--- src/rtl/ring_pkg.sv ---
// rtl/ring_pkg.sv - shared state encoding and default widths for ring counter consumers
package ring_pkg;
  typedef enum logic [1:0] {
    IDLE   = 2'd0,
    TRACK  = 2'd1,
    RESYNC = 2'd2,
    FAULT  = 2'd3
  } state_t;

  localparam int RING_W = 4;
  localparam int REV_W  = 8;
endpackage

--- src/rtl/onehot_enc.sv ---
// rtl/onehot_enc.sv - combinational one-hot to binary encoder with a legality flag
module onehot_enc #(
  parameter int W = 4
) (
  input  logic [W-1:0]         vec,
  output logic [$clog2(W)-1:0] idx,
  output logic                 is_onehot
);
  localparam int PW = $clog2(W);

  // Non-one-hot inputs yield the highest set bit; callers gate on is_onehot.
  always_comb begin
    idx = '0;
    for (int i = 0; i < W; i++) begin
      if (vec[i]) idx = PW'(i);
    end
  end

  assign is_onehot = (vec != '0) && ((vec & (vec - W'(1))) == '0);
endmodule

--- src/rtl/ring_monitor.sv ---
// rtl/ring_monitor.sv - checks a one-hot ring counter for legality and single-step rotation
module ring_monitor
  import ring_pkg::*;
#(
  parameter int W   = RING_W,
  parameter int CW  = REV_W,
  parameter int DIR = 0
) (
  input  logic                 clk,
  input  logic                 clr_n,
  input  logic [W-1:0]         count,
  input  logic                 load,
  output logic [$clog2(W)-1:0] pos,
  output logic                 valid,
  output logic                 onehot_err,
  output logic                 seq_err,
  output logic                 fault,
  output logic                 rev_tick,
  output logic [CW-1:0]        rev_count
);
  localparam int PW = $clog2(W);

  state_t         state;
  logic [W-1:0]   prev;
  logic [W-1:0]   exp_next;
  logic           wrap;
  logic [PW-1:0]  idx;
  logic           oh;

  onehot_enc #(.W(W)) u_enc (
    .vec       (count),
    .idx       (idx),
    .is_onehot (oh)
  );

  // Wrap means the hot bit leaves the end position and re-enters at the start.
  generate
    if (DIR == 0) begin : g_down
      assign exp_next = {prev[0], prev[W-1:1]};
      assign wrap     = prev[0] && count[W-1];
    end else begin : g_up
      assign exp_next = {prev[W-2:0], prev[W-1]};
      assign wrap     = prev[W-1] && count[0];
    end
  endgenerate

  always_ff @(posedge clk or negedge clr_n) begin
    if (!clr_n) begin
      state      <= IDLE;
      prev       <= '0;
      pos        <= '0;
      valid      <= 1'b0;
      onehot_err <= 1'b0;
      seq_err    <= 1'b0;
      fault      <= 1'b0;
      rev_tick   <= 1'b0;
      rev_count  <= '0;
    end else begin
      onehot_err <= 1'b0;
      seq_err    <= 1'b0;
      rev_tick   <= 1'b0;
      case (state)
        IDLE: begin
          if (oh) begin
            state <= TRACK;
            valid <= 1'b1;
            prev  <= count;
            pos   <= idx;
          end else if (count != '0) begin
            state      <= FAULT;
            fault      <= 1'b1;
            onehot_err <= 1'b1;
          end
        end
        TRACK: begin
          if (load) begin
            state <= RESYNC;
            valid <= 1'b0;
          end else if (count == '0) begin
            state <= IDLE;
            valid <= 1'b0;
          end else if (!oh) begin
            state      <= FAULT;
            valid      <= 1'b0;
            fault      <= 1'b1;
            onehot_err <= 1'b1;
          end else if (count != exp_next) begin
            state   <= FAULT;
            valid   <= 1'b0;
            fault   <= 1'b1;
            seq_err <= 1'b1;
          end else begin
            prev <= count;
            pos  <= idx;
            if (wrap) begin
              rev_tick  <= 1'b1;
              rev_count <= rev_count + CW'(1);
            end
          end
        end
        RESYNC: begin
          if (!load) begin
            if (oh) begin
              state <= TRACK;
              valid <= 1'b1;
              prev  <= count;
              pos   <= idx;
            end else if (count == '0) begin
              state <= IDLE;
            end else begin
              state      <= FAULT;
              fault      <= 1'b1;
              onehot_err <= 1'b1;
            end
          end
        end
        FAULT: begin
          if (load) begin
            state <= RESYNC;
            fault <= 1'b0;
          end else if (count == '0) begin
            state <= IDLE;
            fault <= 1'b0;
          end
        end
        default: state <= IDLE;
      endcase
    end
  end
endmodule

--- config.mk ---
export PLATFORM = asap7
export DESIGN_NAME = ring_monitor
export DESIGN_NICKNAME = d
export VERILOG_FILES = /design/src/rtl/ring_pkg.sv /design/src/rtl/onehot_enc.sv /design/src/rtl/ring_monitor.sv
export SDC_FILE = /design/constraint.sdc
export NUM_CORES = 1
export LEC_CHECK = 0
export ABC_AREA = 1
export BUFFER_PORTS_ARGS = -buffer_cell BUFx2_ASAP7_75t_R
export CAP_MARGIN = 20
export CELL_PAD_IN_SITES_DETAIL_PLACEMENT = 1
export CELL_PAD_IN_SITES_GLOBAL_PLACEMENT = 2
export CORE_AREA = 2.5 2.5 10.4 10.6
export CORNER = BC
export DETAILED_ROUTE_END_ITERATION = 8
export DIE_AREA = 0 0 12.9 13.1
export PLACE_DENSITY = 0.83
export SLEW_MARGIN = 40
export SYNTH_ARGS = -nofsm -noshare
export SYNTH_HDL_FRONTEND = slang
export SYNTH_SLANG_ARGS = --single-unit
--- constraint.sdc ---
# times in ps, capacitances in fF
create_clock -name clk -period 234 [get_ports clk]
set_input_delay 58.5 -clock clk [delete_from_list [all_inputs] [get_ports clk]]
set_output_delay 58.5 -clock clk [all_outputs]
set_load 1 [all_outputs]
==> results of run 1 <==
-- Yosys cell counts (all sizes together) --
master and instances:
NAND2 38, INV 32, DFFASRHQN 21, OAI21 15
NOR2 14, NAND3 11, AOI21 8, XOR2 8
AO21 5, XNOR2 4, AND2 3, AND3 3
BUF 3, AOI211 2, OA21 2, OA211 1
OAI22 1, TIEHI 1
-- sequential cells by signal, summed over array words and instances, names as in the netlist --
name / cells
fault: 1
onehot_err: 1
pos: 2
prev: 4
rev_count: 8
rev_tick: 1
seq_err: 1
state: 2
valid: 1
-- layer usage --
metal / share of wire (%) / wire (um) / vias to the layer above
M7: 0 / 0 / -
M2: 40 / 162 / 771
M4: 6.6 / 27 / 16
M5: 3.4 / 14 / 0
M1: - / - / 604
M6: 0 / 0 / 0
M3: 50 / 204 / 41
-- cell type report --
class	count	area (um^2)	share of cell area (%)
Clock buffer	4	0.452	1.60
Inverter	32	1.44	5.12
Multi-Input combinational cell	115	13.6	48.1
Sequential cell	21	7.96	28.3
Tap cell	58	1.69	6.00
Tie cell	21	0.919	3.26
Timing Repair Buffer	28	2.14	7.61
-- power groups by stage --
stage	combinational [mW]	clock [mW]	sequential, mW
final	0.372	0.0906	0.185
after global routing	0.395	0.0971	0.188
after floorplan	0.311	0	0.187
after CTS	0.377	0.0934	0.186
after detailed placement	0.377	0	0.190
after global placement	0.376	0	0.190
-- path summary, 6_finish.rpt --
kind                           from  slack [ps]  cells past startpoint      endpoint
max                        state[0]          39                      8  rev_count[1]
min                           clr_n          27                      1         fault
max reg2reg                state[0]          39                      8  rev_count[1]
min reg2reg                   valid          40                      1         valid
max in group asynchronous     clr_n         189                      1        pos[1]
min in group clk              valid          40                      1         valid
-- kinds of logic after synthesis --
group | after synthesis | synth area share (%)
compound gates | 34 | 16.9
xor+xnor | 12 | 8.31
buf+inv | 35 | 7.62
flops | 21 | 34.1
other cells | 1 | 0.187
simple gates | 69 | 32.9
-- critical path, stage by stage (launching register included) --
cell	delay, ps
DFFASRHQNx1	54
INVx4	7
NAND2x1	16
AOI21x1	20
NAND2x2	20
NOR2x2	16
NAND3x2	25
NAND2x1	11
NAND2x1	11
-- through the flow --
stage          power (mW)  instance area [um^2]
3_3_place_gp        0.565                  27.7
3_5_place_dp        0.567                  27.7
4_1_cts             0.657                  28.2
2_1_floorplan       0.498                  24.2
6_report            0.647                  28.2
5_1_grt             0.680                  28.2
==> out/qor.tcl, run 1 <==
set qor(antenna_cells) 0
set qor(groute.layer.m4.usage_pct) 1.06
set qor(finalSetupViolations) 0
set qor(cts_setup_buffers) 0
set qor(ant_nets) 0
set qor(gr-usage-m3_pct) 6.68
set qor(number_of_top_level_design_ports) 22
set qor(power_switching_share_pct) 45.3
set qor(post-route-drc-count) 0
set qor(synthDominantAreaCellType) {DFFASRHQNx1}
set qor(netlist_area_um2) 23.3
set qor(fp.dieW_um) 12.9
set qor(placementRows) 29
set qor(grt_use_m2_pct) 6.78
set qor(globalRoute.busiestLayer) {M2}
set qor(final_layout_net_count) 229
set qor(first_pass_iters) 2
set qor(nFillCells) 429
set qor(grt_overflow) 0
set qor(globalplace.congestion) 0.510
set qor(layout.cells.most_common) {NAND2x1}
set qor(area_growth_syn_to_layout_pct) 20.7
set qor(synth_top_area_share_pct) 34.1
set qor(max_clock_freq_ghz) 5.12
set qor(startpoint_class_of_the_critical_path) {flop}
set qor(tritoncts) {built}
set qor(synth_seq_cells) 21
set qor(run_status) {complete, no violations}
set qor(final_hold_vio_count) 0
set qor(final.setup_skew_ps) 3.03
set qor(per_cell_routed_wire_length_um) 1.47
set qor(worstSetupEndpointType) {flop}
set qor(grt_first_pass_wirelength_um) 697
set qor(synth.yosys.seq_area_share_pct) 34.1
set qor(unrepaired_setup_endpoints_after_global_routing) {no}
set qor(final_critical_path_setup_slack_ps) 38.5
set qor(required_ps) 257
set qor(tightest_pin_transition_ps) 72.8
set qor(synthCells) 172
set qor(total_leakage_power_nw) 14.6
set qor(drive_above_1_share_pct) 28.1
set qor(drv_cap) 0
set qor(postCtsResizedCells) 0
set qor(pin_count_of_the_biggest_net_entering_global_routing) 22
set qor(ys_types) 25
set qor(period_needed_ps) 195
set qor(min_period_over_period_pct) 83.5
set qor(worstSetupPathType) {flop to flop}
set qor(power.combinational.fraction_pct) 57.4
set qor(cell_internal_pwr_mw) 0.354
set qor(worst_ep_arrival_time_ps) 219
set qor(ir_drop_uv) 4280
set qor(share_of_total_power_in_sequential_cells_pct) 28.6
set qor(dieArea_um2) 169
set qor(number_of_cells_after_detailed_placement) 275
set qor(vias) 1432
set qor(tritoncts.num_buffers) 3
set qor(timing.setup.tns_ps) 0
set qor(clkSinkCount) 21
set qor(io_buffer_count) 21
set qor(core-area_um2) 61.3
set qor(synth_area_per_cell_um2) 0.136
set qor(drt_first_iter_violations) 30
set qor(fin_cells) 279
set qor(floorplan.initialDensity_pct) 38.1
set qor(clockBufferDepth) 2
set qor(maxSlewViolCount) 0
set qor(final_util_pct) 45.9
set qor(most-common-layout-cells) {NAND2x1, INVx1, BUFx2}
set qor(grt_use_total_pct) 3.21
set qor(preCtsSetupSlack_ps) 7.79
set qor(net-switching-power_mw) 0.293
set qor(worst_slew_margin_rel_pct) 77.3
set qor(place.detailed.hpwl_um) 356
set qor(cts_hold_buffers) 0
set qor(worst_hold_slack_after_final_layout_ps) 27.3
set qor(routed_wirelength_um) 409
set qor(clock_pin_slew_worst_setup_and_hold_paths_ps) 27
set qor(areal_power_density_over_the_cells_nw_per_um2) 23000
set qor(pwr-share-clk_pct) 14.0
set qor(worst_skew_pair.late_latency_ps) 36
set qor(first_global_vias) 1435
set qor(ys_warn_count) 1
set qor(crit_fanout) 8
set qor(via_per_inst) 5.13
set qor(hold_class) {input pin to async pin}
set qor(clock_tree.htree_level_count) 1
set qor(die_height_um) 13.1
set qor(synth_area_leaders) {DFFASRHQNx1, NAND2x1, OAI21x1}
set qor(clk_root_buffer_cell) {BUFx2}
(Power assumes the default switching activity.)
==> inputs of run 2 (changes only) <==
==> constraint.sdc (replaced) <==
# times in ps, capacitances in fF
create_clock -name clk -period 185 [get_ports clk]
set_input_delay 46.25 -clock clk [delete_from_list [all_inputs] [get_ports clk]]
set_output_delay 46.25 -clock clk [all_outputs]
set_load 1 [all_outputs]
==> run 2 against run 1 <==
Effect of this change: clock power shrank 3.5%; non-clock buffer count is 26 higher; total power increased by 35%; register-to-register slack lost 35 ps; die area stayed put; sequential share of layout area shrank 2.3 points; setup slack worse by 35 ps; clock skew rose by 1.0 ps; sequential cell count unchanged; final cell count rose by 9.3%; critical endpoint is now rev_count[0]; largest cell class unchanged.
==> out/qor.tcl, run 2 (same netlist as run 1, synthesis figures left out) <==
set qor(fin_cells) 305
set qor(startpoint) {state[0]}
set qor(route.m4.wl_um) 26
set qor(grt_first_pass_wirelength_um) 754
set qor(total_power_of_the_final_layout_mw) 0.874
set qor(pin_count_of_the_biggest_net_entering_global_routing) 22
set qor(detail_route.wirelength.m2_um) 181
set qor(critical_path.slowest_cell) {DFFASRHQNx1}
set qor(area_growth_syn_to_layout_pct) 31.4
set qor(startpoint_class_of_the_critical_path) {flop}
set qor(number_of_top_level_design_ports) 22
set qor(regMostFlops) {rev_count}
set qor(m3_wirelength_um) 242
set qor(clockBufferDepth) 2
set qor(antenna_cells) 0
set qor(globalplace.congestion) 0.500
set qor(unrepaired_setup_endpoints_after_global_routing) {yes}
set qor(number_of_cells_after_detailed_placement) 295
set qor(maxSlewViolCount) 0
set qor(gr-usage-m3_pct) 7.41
set qor(final_layout_net_count) 255
set qor(place.detailed.hpwl_um) 388
set qor(clk_root_buffer_cell) {BUFx2}
set qor(largest_register_ff_count) 8
set qor(floorplan.initialDensity_pct) 38.1
set qor(placementRows) 29
set qor(biggestRegsByFlops) {rev_count (8), prev (4)}
set qor(grt_use_m2_pct) 7.26
set qor(worstSetupPathType) {flop to flop}
set qor(clkSinkCount) 21
set qor(via_per_inst) 5.30
set qor(worst_ep_arrival_time_ps) 206
set qor(post-route-drc-count) 0
set qor(worst_slew_margin_rel_pct) 77.0
set qor(dieArea_um2) 169
set qor(rr_worst_depth) 8
set qor(final.setup_skew_ps) 4.05
set qor(reg2reg_to) {rev_count[0]}
set qor(grt_overflow) 0
set qor(groute.layer.m4.usage_pct) 1.04
set qor(areal_power_density_over_the_cells_nw_per_um2) 28500
set qor(run_status) {complete, no violations}
set qor(path_depth) 8
set qor(die_height_um) 13.1
set qor(clock_tree.htree_level_count) 1
set qor(first_global_vias) 1627
set qor(crit_fanout) 7
set qor(worstPathCellList) {BUFx6f > INVx4 > NAND2x2 > AOI21x1 > NAND2x2 > NOR2x2 > NAND3x2 > XOR2x1}
set qor(cell_family_with_most_cp_delay) {simple AND/OR/NAND/NOR gates}
set qor(ir_drop_uv) 5310
set qor(worstSetupEndpointType) {flop}
set qor(period_needed_ps) 182
set qor(vias) 1618
set qor(drive_above_1_share_pct) 36.4
set qor(crit_path_max_incr_delay_ps) 46
set qor(total_leakage_power_nw) 17.1
set qor(fp.dieW_um) 12.9
set qor(io_buffer_count) 21
set qor(globalRoute.busiestLayer) {M3}
set qor(worstReg2RegStart) {state[0]}
set qor(worst_skew_pair.late_latency_ps) 37
set qor(r2r_slack_ps) 3
set qor(cts_hold_buffers) 0
set qor(routed_wirelength_um) 464
set qor(finalSetupViolations) 0
set qor(final_hold_vio_count) 0
set qor(max_clock_freq_ghz) 5.51
set qor(clock_pin_slew_worst_setup_and_hold_paths_ps) 30
set qor(crit_end) {rev_count[0]}
set qor(drt_first_iter_violations) 23
set qor(hold_class) {input pin to async pin}
set qor(tritoncts.num_buffers) 3
set qor(drv_cap) 0
set qor(most-common-layout-cells) {INVx1, NAND2x1, BUFx3}
set qor(ant_nets) 0
set qor(path_buf_inv) 2
set qor(required_ps) 209
set qor(min_period_over_period_pct) 98.2
set qor(tightest_pin_transition_ps) 73.7
set qor(first_pass_iters) 2
set qor(tritoncts) {built}
set qor(core-area_um2) 61.3
set qor(cp_common_cell) {NAND2x2}
set qor(grt_use_total_pct) 3.43
set qor(per_cell_routed_wire_length_um) 1.52
## run 2: worst min path at each step
| stage | cells past startpoint | endpoint | slack [ps] |
|---|---|---|---|
| detailed placement | 1 | valid | 41 |
| global route | 1 | rev_count[6] | 16 |
| global placement | 1 | valid | 41 |
| CTS | 1 | state[0] | 16 |
| floorplan | 0 | fault | 29 |
| finish | 1 | state[0] | 15 |
## run 2: metrics by stage
step | cell area [um^2] | setup TNS (ps) | setup WS [ps] | hold WS [ps] | utilization [%]
6_report | 30.7 | 0 | 3.39 | 15.2 | 50.0
5_1_grt | 30.7 | -35.8 | -5.17 | 16.1 | 50.0
4_1_cts | 30.3 | 0 | 0.811 | 15.8 | 49.4
3_5_place_dp | 29.6 | -241 | -20.4 | 41.5 | 48.3
3_3_place_gp | 29.6 | -201 | -17.4 | 41.0 | 48.3
2_1_floorplan | 24.4 | -30.6 | -4.15 | 29.3 | -
## run 2: timing repair
item | in CTS | in global routing
setup buffers | 4 | 2
pin swaps | 3 | 15
setup endpoints to repair | 10 | 15
gates resized for setup | 0 | 1
## run 2: power by group
part           internal (mW)  switching (mW)
clock network         0.0260          0.0614
registers              0.203          0.0288
logic                  0.244           0.310
## run 2: layer usage
metal,up-vias,part of all wire (%)
M5,0,2.8
M7,-,0
M2,905,39
M1,655,-
M6,0,0
M3,43,52
M4,15,5.6
## run 2: final cells by class
| class | instances | area, um^2 |
|---|---|---|
| fillers | 457 | 30.6 |
| inverters | 32 | 1.44 |
| clock inverters | 1 | 0.0875 |
| repair buffers | 54 | 4.59 |
| well taps | 58 | 1.69 |
| flip-flops and latches | 21 | 7.96 |
| multi-input cells | 115 | 13.7 |
| tie cells | 21 | 0.919 |
| clock buffers | 3 | 0.219 |
==> inputs of run 3 (changes only) <==
--- a/config.mk
+++ b/config.mk
@@ -6,7 +6,7 @@
 export NUM_CORES = 1
 export LEC_CHECK = 0
 export ABC_AREA = 1
-export BUFFER_PORTS_ARGS = -buffer_cell BUFx2_ASAP7_75t_R
+export BUFFER_PORTS_ARGS = -buffer_cell BUFx4_ASAP7_75t_R
 export CAP_MARGIN = 20
 export CELL_PAD_IN_SITES_DETAIL_PLACEMENT = 1
 export CELL_PAD_IN_SITES_GLOBAL_PLACEMENT = 2
==> run 3 against run 2 <==
Effect of this change: non-clock buffer count down 1; hold slack worse by 4.7 ps; final cell count down 0.33%; via count down 4.1%; die area unchanged; final area up 0.90%; setup slack worse by 1.1 ps; critical path type unchanged; total power down 1.3%; combinational power down 3%; critical endpoint is now rev_count[3].
==> out/qor.tcl, run 3 (same netlist as run 1, synthesis figures left out) <==
set qor(floorplan.initialDensity_pct) 38.1
set qor(power.combinational.fraction_pct) 62.6
set qor(fin_cells) 304
set qor(clock_tree.htree_level_count) 1
set qor(worstSetupPathType) {flop to flop}
set qor(r2r_slack_ps) 2
set qor(total_power_of_the_final_layout_mw) 0.862
set qor(net-switching-power_mw) 0.390
set qor(crit_fanout) 5
set qor(die_height_um) 13.1
set qor(final_util_pct) 50.5
set qor(share_of_total_power_in_sequential_cells_pct) 27.2
set qor(tritoncts) {built}
set qor(clk_root_buffer_cell) {BUFx2}
set qor(antenna_cells) 0
set qor(finalInstanceArea_um2) 30.9
set qor(first_pass_iters) 4
set qor(hold_class) {input pin to async pin}
set qor(grt_use_total_pct) 3.48
set qor(drt_first_iter_violations) 17
set qor(startpoint_class_of_the_critical_path) {flop}
set qor(areal_power_density_over_the_cells_nw_per_um2) 27900
set qor(tightest_pin_transition_ps) 61.4
set qor(drv_cap) 0
set qor(tritoncts.num_buffers) 3
set qor(number_of_cells_after_detailed_placement) 295
set qor(max_clock_freq_ghz) 5.47
set qor(power_switching_share_pct) 45.2
set qor(worst_ep_arrival_time_ps) 207
set qor(clock_pin_slew_worst_setup_and_hold_paths_ps) 30
set qor(first_global_vias) 1550
set qor(ir_drop_uv) 5520
set qor(clkSinkCount) 21
set qor(clockBufferDepth) 2
set qor(vias) 1552
set qor(post-route-drc-count) 0
set qor(required_ps) 210
set qor(routed_wirelength_um) 453
set qor(placementRows) 29
set qor(grt_overflow) 0
set qor(min_period_over_period_pct) 98.7
set qor(run_status) {complete, no violations}
set qor(drive_above_1_share_pct) 35.8
set qor(area_growth_syn_to_layout_pct) 32.5
set qor(pin_count_of_the_biggest_net_entering_global_routing) 22
set qor(place.detailed.hpwl_um) 386
set qor(total_leakage_power_nw) 17.7
set qor(final.setup_skew_ps) 3.67
set qor(maxSlewViolCount) 0
set qor(worstSetupEndpointType) {flop}
set qor(worst_slew_margin_rel_pct) 80.8
set qor(placement.cell_area_um2) 30.1
set qor(most-common-layout-cells) {INVx1, NAND2x1, BUFx3}
set qor(unrepaired_setup_endpoints_after_global_routing) {yes}
set qor(finalSetupViolations) 0
set qor(via_per_inst) 5.11
set qor(ant_nets) 0
set qor(core-area_um2) 61.3
set qor(grt_first_pass_wirelength_um) 748
set qor(fp.dieW_um) 12.9
set qor(dieArea_um2) 169
set qor(regMostFlops) {rev_count}
set qor(final_layout_net_count) 254
set qor(cell_internal_pwr_mw) 0.472
set qor(per_cell_routed_wire_length_um) 1.49
set qor(pwr-share-clk_pct) 10.2
set qor(period_needed_ps) 183
set qor(globalplace.congestion) 0.514
set qor(io_buffer_count) 21
set qor(number_of_top_level_design_ports) 22
set qor(largest_register_ff_count) 8
set qor(biggestRegsByFlops) {rev_count (8), prev (4)}
set qor(worst_skew_pair.late_latency_ps) 37
set qor(final_hold_vio_count) 0
==> run 3: power by group through the flow <==
stage                     logic (mW)  clock network [mW]  registers (mW)
after global routing           0.571              0.0930           0.238
after global placement         0.525                   0           0.240
after detailed placement       0.529                   0           0.240
after CTS                      0.541              0.0897           0.236
after floorplan                0.397                   0           0.238
final                          0.540              0.0878           0.235
==> run 3: area by class of cell <==
type / instances / area, um^2
clock buffer: 3 / 0.219
clock inverter: 1 / 0.0875
fill: 428 / 30.4
inverter: 32 / 1.44
multi-input combinational: 115 / 13.6
sequential: 21 / 7.96
tap: 58 / 1.69
tie: 21 / 0.919
timing repair buffer: 53 / 5.00
==> run 3: path summary, 6_finish.rpt <==
check,from,endpoint,cells after the start
min in group clk,valid,valid,1
worst max-delay path,state[0],rev_count[3],9
worst min-delay path,clr_n,fault,1
worst min register to register,valid,valid,1
max in group asynchronous,clr_n,prev[0],1
worst max register to register,state[0],rev_count[3],9
==> run 3: per-stage QoR <==
step | setup slack [ps] | setup TNS, ps | hold slack (ps)
final | 2.33 | 0 | 10.5
after global routing | -5.58 | -46.1 | 10.5
after floorplan | -4.15 | -30.6 | 29.3
after detailed placement | -14.8 | -185 | 40.1
after CTS | 1.60 | 0 | 10.8
after global placement | -13.5 | -163 | 39.7
==> run 3: timing repair <==
item / CTS / global route
resized for setup: 0 / 1
cloned: 0 / 0
setup buffers: 3 / 2
hold buffers: 0 / 0
pin swaps: 4 / 17
endpoints found under the setup margin: 12 / 14
==> run 3: layer usage <==
metal  routed length [um]  vias to the layer above  global-route usage [%]
M1                      -                      655                       -
M3                    226                       43                    7.28
M6                      0                        0                       0
M4                     32                       14                    1.25
M5                     16                        0                    1.22
M2                    177                      840                    7.12
M7                      0                        -                       0
==> run 3: worst max-delay path, cell delays in order, from the launching register on <==
cell and delay, ps:
DFFASRHQNx1 55, INVx4 10, NAND2x2 8, AOI21x1 20, NAND2x2 13, NOR2x2 14, NAND2x2 12, NOR2x2 16
NAND2x1 10, NAND2x1 10
